[config.mk]
export PLATFORM = ihp-sg13g2
export DESIGN_NAME = if_fetch_ctrl_flat
export DESIGN_NICKNAME = d
export VERILOG_FILES = /design/src/rtl/if_fetch_ctrl_if.sv /design/src/rtl/if_fetch_ctrl.sv /design/src/flat_wrapper.sv
export SDC_FILE = /design/constraint.sdc
export NUM_CORES = 1
export LEC_CHECK = 0
export ABC_AREA = 1
export BUFFER_PORTS_ARGS = -buffer_cell sg13g2_buf_2
export CAP_MARGIN = 0
export CORE_MARGIN = 20
export CORE_UTILIZATION = 56
export CTS_CLUSTER_DIAMETER = 80
export DETAILED_ROUTE_END_ITERATION = 7
export GPL_TIMING_DRIVEN = 0
export PLACE_DENSITY = 0.8
export SYNTH_ARGS = -nofsm -noshare
export SYNTH_HDL_FRONTEND = slang
export SYNTH_SLANG_ARGS = --single-unit
[constraint.sdc]
create_clock -name clk -period 3 [get_ports clk]
set_input_delay 0.3 -clock clk [delete_from_list [all_inputs] [get_ports clk]]
set_output_delay 0.3 -clock clk [all_outputs]
set_load 0.05 [all_outputs]
[src/rtl/if_fetch_ctrl_if.sv]
// rtl/if_fetch_ctrl_if.sv - instruction-memory request/ready bus for the IF fetch controller
interface if_fetch_ctrl_if;
    logic        req;
    logic [31:0] addr;
    logic        ready;
    logic [31:0] rdata;

    // Fetch controller side: issues requests, receives data.
    modport master (
        output req,
        output addr,
        input  ready,
        input  rdata
    );

    // Instruction-memory side.
    modport slave (
        input  req,
        input  addr,
        output ready,
        output rdata
    );
endinterface

[src/rtl/if_fetch_ctrl.sv]
// rtl/if_fetch_ctrl.sv - IF-stage fetch controller with skid buffer and redirect squash
module if_fetch_ctrl #(
    parameter logic [31:0] RESET_PC = 32'h0000_0000
) (
    input  logic              clk,
    input  logic              rst,
    input  logic [1:0]        pc_select,
    input  logic [31:0]       pc_b,
    input  logic [31:0]       pc_r,
    input  logic [31:0]       pc_j,
    input  logic              stall,
    if_fetch_ctrl_if.master   imem,
    output logic [31:0]       instr,
    output logic              instr_valid,
    output logic [31:0]       pc,
    output logic [31:0]       pc4
);

    typedef enum logic [1:0] {
        IDLE  = 2'd0,
        REQ   = 2'd1,
        DRAIN = 2'd2,
        FULL  = 2'd3
    } state_t;

    state_t      state, state_n;
    logic [31:0] fetch_pc, fetch_pc_n;
    logic [31:0] pend, pend_n;
    logic [31:0] skid, skid_n;
    logic [31:0] skid_pc, skid_pc_n;

    logic        redirect;
    logic [31:0] tgt;
    logic        accept;
    logic        deliver;
    logic [31:0] deliver_instr;
    logic [31:0] deliver_pc;

    assign redirect = (pc_select != 2'b00);
    assign accept   = !instr_valid || !stall;

    // Target mux uses the same encoding as the IF next-PC mux.
    always_comb begin
        case (pc_select)
            2'b01:   tgt = pc_b;
            2'b10:   tgt = pc_r;
            2'b11:   tgt = pc_j;
            default: tgt = fetch_pc;
        endcase
    end

    // Request is a pure state decode so it can never glitch mid-handshake.
    assign imem.req  = (state == REQ) || (state == DRAIN);
    assign imem.addr = fetch_pc;
    assign pc4       = pc + 32'd4;

    // Next-state, fetch address, skid/pend capture and delivery select.
    always_comb begin
        state_n       = state;
        fetch_pc_n    = fetch_pc;
        pend_n        = pend;
        skid_n        = skid;
        skid_pc_n     = skid_pc;
        deliver       = 1'b0;
        deliver_instr = imem.rdata;
        deliver_pc    = fetch_pc;
        case (state)
            IDLE: begin
                state_n = REQ;
                if (redirect) fetch_pc_n = tgt;
            end
            REQ: begin
                if (redirect) begin
                    // A response arriving with a redirect is wrong-path; drop it.
                    if (imem.ready) begin
                        fetch_pc_n = tgt;
                    end else begin
                        pend_n  = tgt;
                        state_n = DRAIN;
                    end
                end else if (imem.ready) begin
                    fetch_pc_n = fetch_pc + 32'd4;
                    if (accept) begin
                        deliver = 1'b1;
                    end else begin
                        skid_n    = imem.rdata;
                        skid_pc_n = fetch_pc;
                        state_n   = FULL;
                    end
                end
            end
            DRAIN: begin
                // Keep address stable until the stale request completes.
                if (redirect) pend_n = tgt;
                if (imem.ready) begin
                    fetch_pc_n = redirect ? tgt : pend;
                    state_n    = REQ;
                end
            end
            FULL: begin
                if (redirect) begin
                    fetch_pc_n = tgt;
                    state_n    = REQ;
                end else if (!stall) begin
                    deliver       = 1'b1;
                    deliver_instr = skid;
                    deliver_pc    = skid_pc;
                    state_n       = REQ;
                end
            end
            default: state_n = IDLE;
        endcase
    end

    // Control state and fetch-side registers.
    always_ff @(posedge clk) begin
        if (rst) begin
            state    <= IDLE;
            fetch_pc <= RESET_PC;
            pend     <= 32'd0;
            skid     <= 32'd0;
            skid_pc  <= 32'd0;
        end else begin
            state    <= state_n;
            fetch_pc <= fetch_pc_n;
            pend     <= pend_n;
            skid     <= skid_n;
            skid_pc  <= skid_pc_n;
        end
    end

    // IF/ID output register: flush beats stall-hold beats delivery.
    always_ff @(posedge clk) begin
        if (rst) begin
            instr       <= 32'd0;
            pc          <= 32'd0;
            instr_valid <= 1'b0;
        end else if (redirect) begin
            instr_valid <= 1'b0;
        end else if (stall && instr_valid) begin
            instr_valid <= 1'b1;
        end else if (deliver) begin
            instr       <= deliver_instr;
            pc          <= deliver_pc;
            instr_valid <= 1'b1;
        end else begin
            instr_valid <= 1'b0;
        end
    end

endmodule

[src/flat_wrapper.sv]
// flat-port wrapper written by rule: the top's interface ports become plain ports
module if_fetch_ctrl_flat 
#(
    parameter logic [31:0] RESET_PC = 32'h0000_0000
)
  (clk, rst, pc_select, pc_b, pc_r, pc_j, stall, instr, instr_valid, pc, pc4, imem_req, imem_addr, imem_ready, imem_rdata);
  if_fetch_ctrl_if imem_i ();
  input  logic clk;
  input  logic rst;
  input  logic [1:0] pc_select;
  input  logic [31:0] pc_b;
  input  logic [31:0] pc_r;
  input  logic [31:0] pc_j;
  input  logic stall;
  output logic [31:0] instr;
  output logic instr_valid;
  output logic [31:0] pc;
  output logic [31:0] pc4;
  output wire logic [$bits(imem_i.req)-1:0] imem_req;
  output wire logic [$bits(imem_i.addr)-1:0] imem_addr;
  input wire logic [$bits(imem_i.ready)-1:0] imem_ready;
  input wire logic [$bits(imem_i.rdata)-1:0] imem_rdata;
  assign imem_req = imem_i.req;
  assign imem_addr = imem_i.addr;
  assign imem_i.ready = imem_ready;
  assign imem_i.rdata = imem_rdata;
  if_fetch_ctrl #(.RESET_PC(RESET_PC)) u_core (.clk(clk), .rst(rst), .pc_select(pc_select), .pc_b(pc_b), .pc_r(pc_r), .pc_j(pc_j), .stall(stall), .imem(imem_i), .instr(instr), .instr_valid(instr_valid), .pc(pc), .pc4(pc4));
endmodule
==> results of run 1 <==
kinds of logic after synthesis:
group / share of synthesized area (%)
xor+xnor: 1.75
other cells: 0.0351
buf+inv: 8.94
flops: 46.2
compound gates: 28.0
simple gates: 14.1
mux: 1.05
worst max-delay path, delay by kind of cell, from the launching register on:
kind                   cells  cell delay (ps)
and+or+nand+nor           19             1690
buffers and inverters      3              330
DFF                        1              190
flip-flops by register name, indices dropped and copies added, names as in the netlist:
| register | flops |
|---|---|
| u_core.instr | 32 |
| u_core.instr_valid | 1 |
| u_core.skid_pc | 32 |
| u_core.skid | 32 |
| u_core.pc | 32 |
| u_core.pend | 32 |
| u_core.state | 2 |
| u_core.imem.addr | 32 |
placed cells by master, fill, tap and decap left out, drive strengths merged:
cell type | netlist | routed
nor3 | 15 | 15
xnor2 | 19 | 19
nand3b | 2 | 2
nand2 | 129 | 129
a21oi | 278 | 278
tiehi | 1 | 195
nand3 | 29 | 29
dfrbpq | 195 | 195
a21o | 19 | 19
nor2b | 58 | 58
nor2 | 64 | 64
inv | 156 | 159
buf | 121 | 552
nor4 | 7 | 7
xor2 | 6 | 6
nand2b | 6 | 6
nand4 | 15 | 15
mux2 | 12 | 12
a22oi | 5 | 5
o21ai | 226 | 226
and2 | 18 | 18
a221oi | 63 | 63
per-stage QoR:
stage	total power [uW]	TNS, ps	util [%]	cells
after floorplan	4630	0	-	1638
final	7510	0	74.2	2072
after CTS	7480	0	73.9	2062
after global routing	7720	-157	74.2	2072
after detailed placement	5120	0	69.6	2006
after global placement	5040	0	67.4	1899
power by group through the flow:
stage	Combinational [uW]	Clock [uW]	Sequential (uW)
floorplan	599	0	4030
global placement	1160	0	3870
detailed placement	1240	0	3880
CTS	1240	2380	3850
global route	1370	2490	3860
finish	1270	2390	3850
metal layers:
layer	vias up	wire length (microns)
Metal5	-	229
Metal4	32	6510
Metal3	808	27300
Metal2	5891	27100
Metal1	6213	-
cell type report:
class	count	area share [%]
Buffer	121	3.65
Sequential cell	195	35.5
Timing Repair Buffer	382	12.2
Clock buffer	49	5.58
Inverter	156	3.21
Clock inverter	3	0.0606
Tie cell	195	5.25
Multi-Input combinational cell	971	34.5
final timing paths:
kind              cells after the start                   end                start
setup / recovery                     22               pc4[31]         u_core.pc[2]
hold / removal                        3  u_core.imem.addr[30]                  rst
setup reg to reg                     15  u_core.imem.addr[30]  u_core.imem.addr[2]
hold reg to reg                       2    u_core.skid_pc[20]   u_core.skid_pc[20]
repair_timing:
action / CTS / global route
setup buffers: 4 / 10
gates resized for setup: 7 / 7
pin swaps: 4 / 12
cloned: 0 / 0
endpoints found under the setup margin: 6 / 6
==> qor.yml, run 1 <==
worst_setup_path:
  cp.required_ps: 2700
  critPathMaxFanout: 3
  max_stage_delay_ps: 200
  cp_common_cell: "nand2_2"
  r2r_slack_ps: 250
  slowest_stage: "nor3_2"
  critPathKind: "register to output port"
  startpoint_type: "register"
  crit_path_end_kind: "output port"
  cp_cell_sequence: "nand2_2 > nor2_2 > nand2_2 > nor2b_2 > nand2_2 > nor2b_2 > nand2_2 > nor2b_2 > nand2_2 > nor2_2 > nand2_2 > nor3_2 > nand4_1 > buf_2 > nor3_2 > buf_1 > nand4_1 > nor3_2 > nand3_1 > nand2_1 > nand2_2 > buf_8"
  worstPathArrival_ps: 2590
sta:
  fin_crit_sh_pct: 96.4
  worstMarginPinSlew_ps: 421
  fin_skew_ps: 8.52
  hold_slack_ps: 142
  setup_viol: 0
  slew_headroom_pct: 83.2
  hold_viol: 0
  post-route-min-period_ps: 2890
  rsz0062_at_grt: "true"
  worst_slack_ps: 109
  fanout_violations: 1
  drv_slew: 0
  fmax_mhz: 346
finish:
  multi_input_area_sq_um: 9300
  area_growth_pct: 30.2
  layout-drive-gt1-share_pct: 17.2
  antenna_cells: 0
  final_cell_area_sq_um: 26900
  regArea_sq_um: 9560
  nets: 2205
  n_fill_cell: 1725
synth:
  synth.ff_latch_count: 195
  synth_top_area_share_pct: 46.2
  yosys-top-cells-area: "dfrbpq_1 (46%), a21oi_1 (12%), o21ai_1 (9.9%)"
  syn_avg_cell_area_sq_um: 14.3
  synthTopCellsByCount: "a21oi_1 (278), o21ai_1 (226), dfrbpq_1 (195)"
  synth_warnings: 1
  yosysUniqueCellTypes: 31
  syn_area_sq_um: 20700
  seq_area_frac_synth_pct: 46.2
  synth_top_cell_by_area: "dfrbpq_1"
  syn_inst: 1444
  ys.flop_type: "dfrbpq_1"
  synth_most_common_cell: "a21oi_1"
cts:
  cts_buffer_depth: 3
  numClockSinks: 195
  path_clk_slew_ps: 30
  cts_max_level: 5
  cts_tree: "done"
  cts.hold.buffers_added: 0
  root_buffer: "buf_8"
  clock_latency_ps: 370
  numCtsBuffers: 49
detailed_routing:
  postRouteAntennaNets: 0
  via_per_inst: 6.25
  firstDrtPassIters: 5
  routed_wl_mm: 61.2
  dr.first_iter.drc_count: 889
  drcViolationCount: 0
  via_count: 12900
  avgRoutedWirePerCell_microns: 29.5
grt:
  metal3_usage_pct: 23.6
  grt_busiest_layer: "Metal2"
  grtUsagemetal4_pct: 1.98
  grt_first_pass_wirelength_mm: 90.5
  globalRouteOverflowTotal: 0
  grt_pass1_vias: 12500
  grt_use_total_pct: 14.7
  grt_max_degree: 17
  grt_antenna_before_repair: 0
  grtUsagemetal2_pct: 34.5
power:
  powerDensity_nw_per_um2: 279
  internal-power_uw: 5730
  ir_worst_vdd_mv: 4.82
  pwr-share-seq_pct: 51.3
  swShare_pct: 23.7
  p_clk_share_pct: 31.8
  p_leak_uw: 0.739
  comb_power_share_pct: 16.9
  power.net_switching_uw: 1780
floorplan:
  top_level_ports: 264
  die_h_microns: 232
  initial_core_util_pct: 57.0
  num_rows: 50
  core-area_sq_um: 36300
  die-area_sq_um: 53900
  die_w_microns: 232
  nWellTaps: 0
job:
  maxCapViolations: 0
hold_path:
  hold_path.class: "input pin to register"
status:
  violations: "max-fanout violations"
  status: "complete, but fails checks"
place:
  dpl-instance-area_sq_um: 25200
  port_buffers: 261
  globalplace.congestion: 0.612
  dp_slack_ps: 157
  hpwl_mm: 50.5
Note: power is estimated with default switching activity, not from simulation.
==> run 2: changes to the inputs <==
CELL_PAD_IN_SITES_DETAIL_PLACEMENT = 1   (was default)
CELL_PAD_IN_SITES_GLOBAL_PLACEMENT = 1   (was default)
CORE_UTILIZATION = 43   (was 56)
GPL_ROUTABILITY_DRIVEN = 0   (was default)
==> run 2 against run 1 <==
Routed wire length rose by 12%. Clock skew rose by 3.2 ps. Utilization fell by 17 points. Global-route usage fell by 1.5 points. Power rose by 0.98%. Combinational power barely moved. Highest routed layer unchanged. The run still ends with max-fanout violations unresolved. Critical path depth fell by 1. Clock-buffer cell count did not move. Largest cell class unchanged. Register-to-register slack improved by 130 ps. First-iteration DRC count fell by 11%. Worst hold slack improved by 2.9 ps.
==> qor.yml, run 2 (synthesis results as in run 1) <==
sta:
  hold_viol: 0  # unchanged
  drv_slew: 0  # unchanged
  worst_slack_ps: 169  # +59.6 ps
  fin_crit_sh_pct: 94.4  # -2.0 points
  hold_slack_ps: 145  # +2.85 ps
  worstMarginPinSlew_ps: 390  # -31.1 ps
  fmax_mhz: 353  # +2.1%
  slew_headroom_pct: 84.4  # +1.2 points
  fin_skew_ps: 11.7  # +3.16 ps
  fanout_violations: 1  # unchanged
  rsz0062_at_grt: "true"
  setup_viol: 0  # unchanged
  post-route-min-period_ps: 2830  # -59.6 ps
place:
  port_buffers: 261  # unchanged
  dp_slack_ps: -10.3  # -167 ps
  dpl-instance-area_sq_um: 25200  # unchanged
  hpwl_mm: 56.8  # +13%
cts:
  clock_latency_ps: 380  # about the same
  cts_max_level: 5  # unchanged
  cts_buffer_depth: 3  # unchanged
  root_buffer: "buf_8"
  path_clk_slew_ps: 30  # about the same
  cts_tree: "done"
  cts.hold.buffers_added: 0  # unchanged
  numClockSinks: 195  # unchanged
  numCtsBuffers: 49  # unchanged
finish:
  regArea_sq_um: 9560  # unchanged
  layout-drive-gt1-share_pct: 17.2  # +0.047 points
  final_cell_area_sq_um: 27000  # +0.23%
  layout_common_cells: "a21oi_1 (278), buf_2 (260), buf_1 (237)"
  final_common_cell: "a21oi_1"
  area_growth_pct: 30.5
  n_fill_cell: 3431  # +99%
  nets: 2211  # +0.27%
  antenna_cells: 0  # unchanged
  multi_input_area_sq_um: 9300  # unchanged
grt:
  grt_antenna_before_repair: 0  # unchanged
  grt_first_pass_wirelength_mm: 101  # +11%
  globalRouteOverflowTotal: 0  # unchanged
  grt_use_total_pct: 13.1  # -1.5 points
  grt_max_degree: 17  # unchanged
  grt_pass1_vias: 13100  # +4.2%
worst_setup_path:
  r2r_slack_ps: 380  # +130 ps
  worstPathArrival_ps: 2530  # -60 ps
  critPathKind: "register to output port"
  cp.required_ps: 2700  # about the same
  critPathMaxFanout: 3  # unchanged
  startpoint_type: "register"
  crit_path_end_kind: "output port"
power:
  ir_worst_vdd_mv: 10.1  # +110%
  finalPower_uw: 7580  # +0.98%
  powerDensity_nw_per_um2: 281  # +0.75%
  p_leak_uw: 1.18  # +60%
floorplan:
  die-area_sq_um: 67300  # +25%
  num_rows: 57  # +14%
  core-area_sq_um: 47200  # +30%
  initial_core_util_pct: 43.9  # -13 points
  die_w_microns: 259  # +12%
  nWellTaps: 0  # unchanged
  top_level_ports: 264  # unchanged
  die_h_microns: 259  # +12%
status:
  status: "complete, but fails checks"
  violations: "max-fanout violations"
detailed_routing:
  drcViolationCount: 0  # unchanged
  via_count: 12800  # -1.2%
  via_per_inst: 6.15  # -1.5%
  postRouteAntennaNets: 0  # unchanged
  routed_wl_mm: 68.8  # +12%
  dr.first_iter.drc_count: 790  # -11%
  avgRoutedWirePerCell_microns: 33.1  # +12%
  firstDrtPassIters: 5  # unchanged
hold_path:
  hold_path.class: "input pin to register"
job:
  maxCapViolations: 0  # unchanged
[run 2: repair_timing]
action,4_1_cts,5_1_grt
gates resized for setup,5,10
pin swaps,2,7
setup buffers,5,15
setup endpoints to repair,10,12
[run 2: metal layers]
metal | track usage [%] | vias up | routed length [microns] | share of wire, %
Metal5 | 0 | - | 57 | 0.083
Metal1 | - | 6217 | - | -
Metal2 | 32.5 | 6149 | 34600 | 50
Metal3 | 20.9 | 415 | 30600 | 45
Metal4 | 0.408 | 5 | 3530 | 5.1
[run 2: stage by stage]
step | util [%] | instances | TNS, ps
2_1_floorplan | - | 1638 | 0
3_3_place_gp | 51.9 | 1899 | 0
3_5_place_dp | 53.5 | 2006 | -10.3
4_1_cts | 56.9 | 2063 | 0
5_1_grt | 57.2 | 2078 | -129
6_report | 57.2 | 2078 | 0
[run 2: final timing paths]
| kind | from | endpoint | cells after the start |
|---|---|---|---|
| max | u_core.pc[4] | pc4[29] | 21 |
| min | imem_rdata[7] | u_core.skid[7] | 3 |
| max reg2reg | u_core.imem.addr[2] | u_core.imem.addr[30] | 16 |
| min reg2reg | u_core.instr[20] | u_core.instr[20] | 2 |
[run 2: layout make-up]
class,count,area share (%)
sequential,195,35.4
multi-input combinational,971,34.5
timing repair buffer,388,12.4
clock buffer,49,5.57
tie,195,5.24
buffer,121,3.64
inverter,156,3.21
clock inverter,3,0.0605
[run 2: worst max-delay path, cell delays in order, from the launching register on]
cell and delay (ps):
dfrbpq_1 220, inv_2 60, nor2_2 70, nand2_2 60
nor2b_2 70, nand2_2 60, nor2b_2 90, nand2_2 80
nor2b_2 80, nand2_2 70, nor2_2 80, nand2_2 70
nor3_2 80, nand4_1 100, buf_2 100, nor3_2 90
buf_8 110, nand4_1 150, nor3_2 160, nand2_1 90
xnor2_1 140, buf_8 130
[run 2: power by group]
part,switching [uW],internal (uW)
registers,104,3750
logic,905,398
clock network,840,1590
total,1850,5730
==> run 3: changes to the inputs <==
GPL_TIMING_DRIVEN = 1   (was 0)
==> run 3 against run 2 <==
Clock power barely moved. Critical path type unchanged. Die area did not move. Global-route usage is 2.3 points lower. Routed wire length is 18% lower. First-iteration DRC count is 32% lower. Utilization down 1.1 points. The flow finishes with violations (max-fanout violations, negative setup slack). Sequential power about the same.
==> qor.yml, run 3 (synthesis results as in run 1) <==
place:
  placedCellCount: 1937  # -3.4%
  dpl-instance-area_sq_um: 24700  # -2.3%
  hpwl_mm: 44.6  # -21%
  port_buffers: 263  # +0.77%
sta:
  fmax_mhz: 321  # -9.2%
  setup_viol: 2  # +2
  rsz0062_at_grt: "true"
  fin_crit_sh_pct: 104  # +9.6 points
  worst_slack_ps: -118  # -287 ps
  worstMarginPinSlew_ps: 506  # +115 ps
  post-route-min-period_ps: 3120  # +287 ps
  drv_slew: 0  # unchanged
  fin_skew_ps: 11.0  # -0.710 ps
  fanout_violations: 1  # unchanged
  hold_viol: 0  # unchanged
  slew_headroom_pct: 79.8  # -4.6 points
finish:
  multi_input_area_sq_um: 9310  # about the same
  n_fill_cell: 3406  # -0.73%
  regArea_sq_um: 9560  # unchanged
  layout-drive-gt1-share_pct: 17.9  # +0.68 points
  final_cell_area_sq_um: 26500  # -1.9%
  antenna_cells: 0  # unchanged
  nets: 2143  # -3.1%
  final_common_cell: "a21oi_1"
  area_growth_pct: 28.0
  layout_common_cells: "a21oi_1 (278), buf_2 (263), o21ai_1 (226)"
  fin_cells: 2010  # -3.3%
worst_setup_path:
  worstPathArrival_ps: 2820  # +290 ps
  r2r_slack_ps: 420  # +40 ps
  cpLargestDelayFamily: "simple AND/OR/NAND/NOR gates"
  reg2regPathDepth: 14  # -2
  r2r-start: "u_core.imem.addr[2]"
  cp_cell_sequence: "nand2_2 > nor2_2 > nand2_2 > nor2b_2 > nand2_2 > nor2b_2 > nand2_2 > nor2b_2 > nand2_2 > nor2_2 > nand2_2 > nor3_2 > nand4_1 > buf_1 > nor3_2 > buf_8 > nand4_1 > nor3_2 > buf_2 > xor2_1 > buf_8"
  max_stage_delay_ps: 200  # -20 ps
  startpoint_type: "register"
  critPathBufInv: 4  # unchanged
  crit_path_end_kind: "output port"
  crit_cells: 21  # unchanged
  critPathMaxFanout: 4  # +1
  cp_common_cell: "nand2_2"
  cp.required_ps: 2700  # about the same
  reg2reg_to: "u_core.imem.addr[30]"
  slowest_stage: "dfrbpq_2"
  critPathKind: "register to output port"
detailed_routing:
  via_count: 11700  # -8.5%
  avgRoutedWirePerCell_microns: 27.9  # -16%
  postRouteAntennaNets: 0  # unchanged
  via_per_inst: 5.82  # -5.4%
  routed_wl_mm: 56.2  # -18%
  firstDrtPassIters: 4  # -1
  drcViolationCount: 0  # unchanged
  dr.first_iter.drc_count: 539  # -32%
power:
  ir_worst_vdd_mv: 8.12  # -20%
  powerDensity_nw_per_um2: 281  # about the same
  p_leak_uw: 1.22  # +3.1%
cts:
  clock_latency_ps: 380  # about the same
  cts_max_level: 5  # unchanged
  cts.hold.buffers_added: 0  # unchanged
  path_clk_slew_ps: 30  # about the same
  root_buffer: "buf_8"
  numCtsBuffers: 49  # unchanged
  cts_buffer_depth: 3  # unchanged
  cts_tree: "done"
  numClockSinks: 195  # unchanged
grt:
  grt_antenna_before_repair: 0  # unchanged
  grt_use_total_pct: 10.8  # -2.3 points
  globalRouteOverflowTotal: 0  # unchanged
  grt_max_degree: 17  # unchanged
  grt_pass1_vias: 12400  # -5.1%
  grt_first_pass_wirelength_mm: 85.9  # -15%
status:
  status: "complete, but fails checks"
  violations: "max-fanout violations, negative setup slack"
hold_path:
  whs_path_depth: 3  # unchanged
  hold_path.class: "input pin to register"
  hold_start: "imem_rdata[5]"
  holdPathEnd: "u_core.skid[5]"
floorplan:
  die_h_microns: 259  # unchanged
  top_level_ports: 264  # unchanged
  num_rows: 57  # unchanged
  nWellTaps: 0  # unchanged
  die-area_sq_um: 67300  # unchanged
  initial_core_util_pct: 43.9  # unchanged
  core-area_sq_um: 47200  # unchanged
  die_w_microns: 259  # unchanged
job:
  maxCapViolations: 0  # unchanged
## run 3: layout make-up
class | count | share of cell area, %
multi-input cells | 971 | 35.1
repair buffers | 441 | 14.4
tie cells | 195 | 5.34
inverters | 156 | 3.27
clock buffers | 49 | 5.68
flip-flops and latches | 195 | 36.1
clock inverters | 3 | 0.0617
## run 3: per-stage QoR
| step | total power [uW] | util [%] | hold slack, ps | setup TNS, ps | worst slack (ps) |
|---|---|---|---|---|---|
| 2_1_floorplan | 4630 | - | 266 | 0 | 305 |
| 3_3_place_gp | 5010 | 52.3 | 275 | 0 | 336 |
| 3_5_place_dp | 5040 | 52.3 | 279 | 0 | 162 |
| 4_1_cts | 7450 | 55.8 | 99.9 | 0 | 14.3 |
| 5_1_grt | 7700 | 56.2 | 106 | -1590 | -353 |
| 6_report | 7440 | 56.2 | 143 | -196 | -118 |
## run 3: metal layers
layer | wire, microns | GRT usage (%) | vias up
Metal5 | 3 | 0 | -
Metal4 | 784 | 0.0128 | 2
Metal3 | 26800 | 18.5 | 158
Metal2 | 28500 | 25.4 | 5477
Metal1 | - | - | 6058
## run 3: how the worst max path moves through the flow
stage	start	endpoint	slack, ps
floorplan	u_core.pc[3]	pc4[28]	310
global placement	u_core.pc[3]	pc4[30]	340
detailed placement	u_core.pc[3]	pc4[30]	160
CTS	u_core.pc[2]	pc4[28]	10
global route	u_core.pc[2]	pc4[28]	-350
finish	u_core.pc[2]	pc4[28]	-120
## run 3: tightest hold or removal path, cell delays in order
cell	delay, ps
buf_2	60
o21ai_1	90
a21oi_1	30
## run 3: repair_timing
item                       CTS  global route
gates resized for setup     10            13
setup buffers               11            14
setup endpoints to repair    9            13
pin swaps                    2             6
gates cloned                 0             0
## run 3: where the power goes
group	switching, uW	total [uW]	internal, uW
Sequential	115	3860	3750
Clock	820	2410	1590
Combinational	807	1170	363
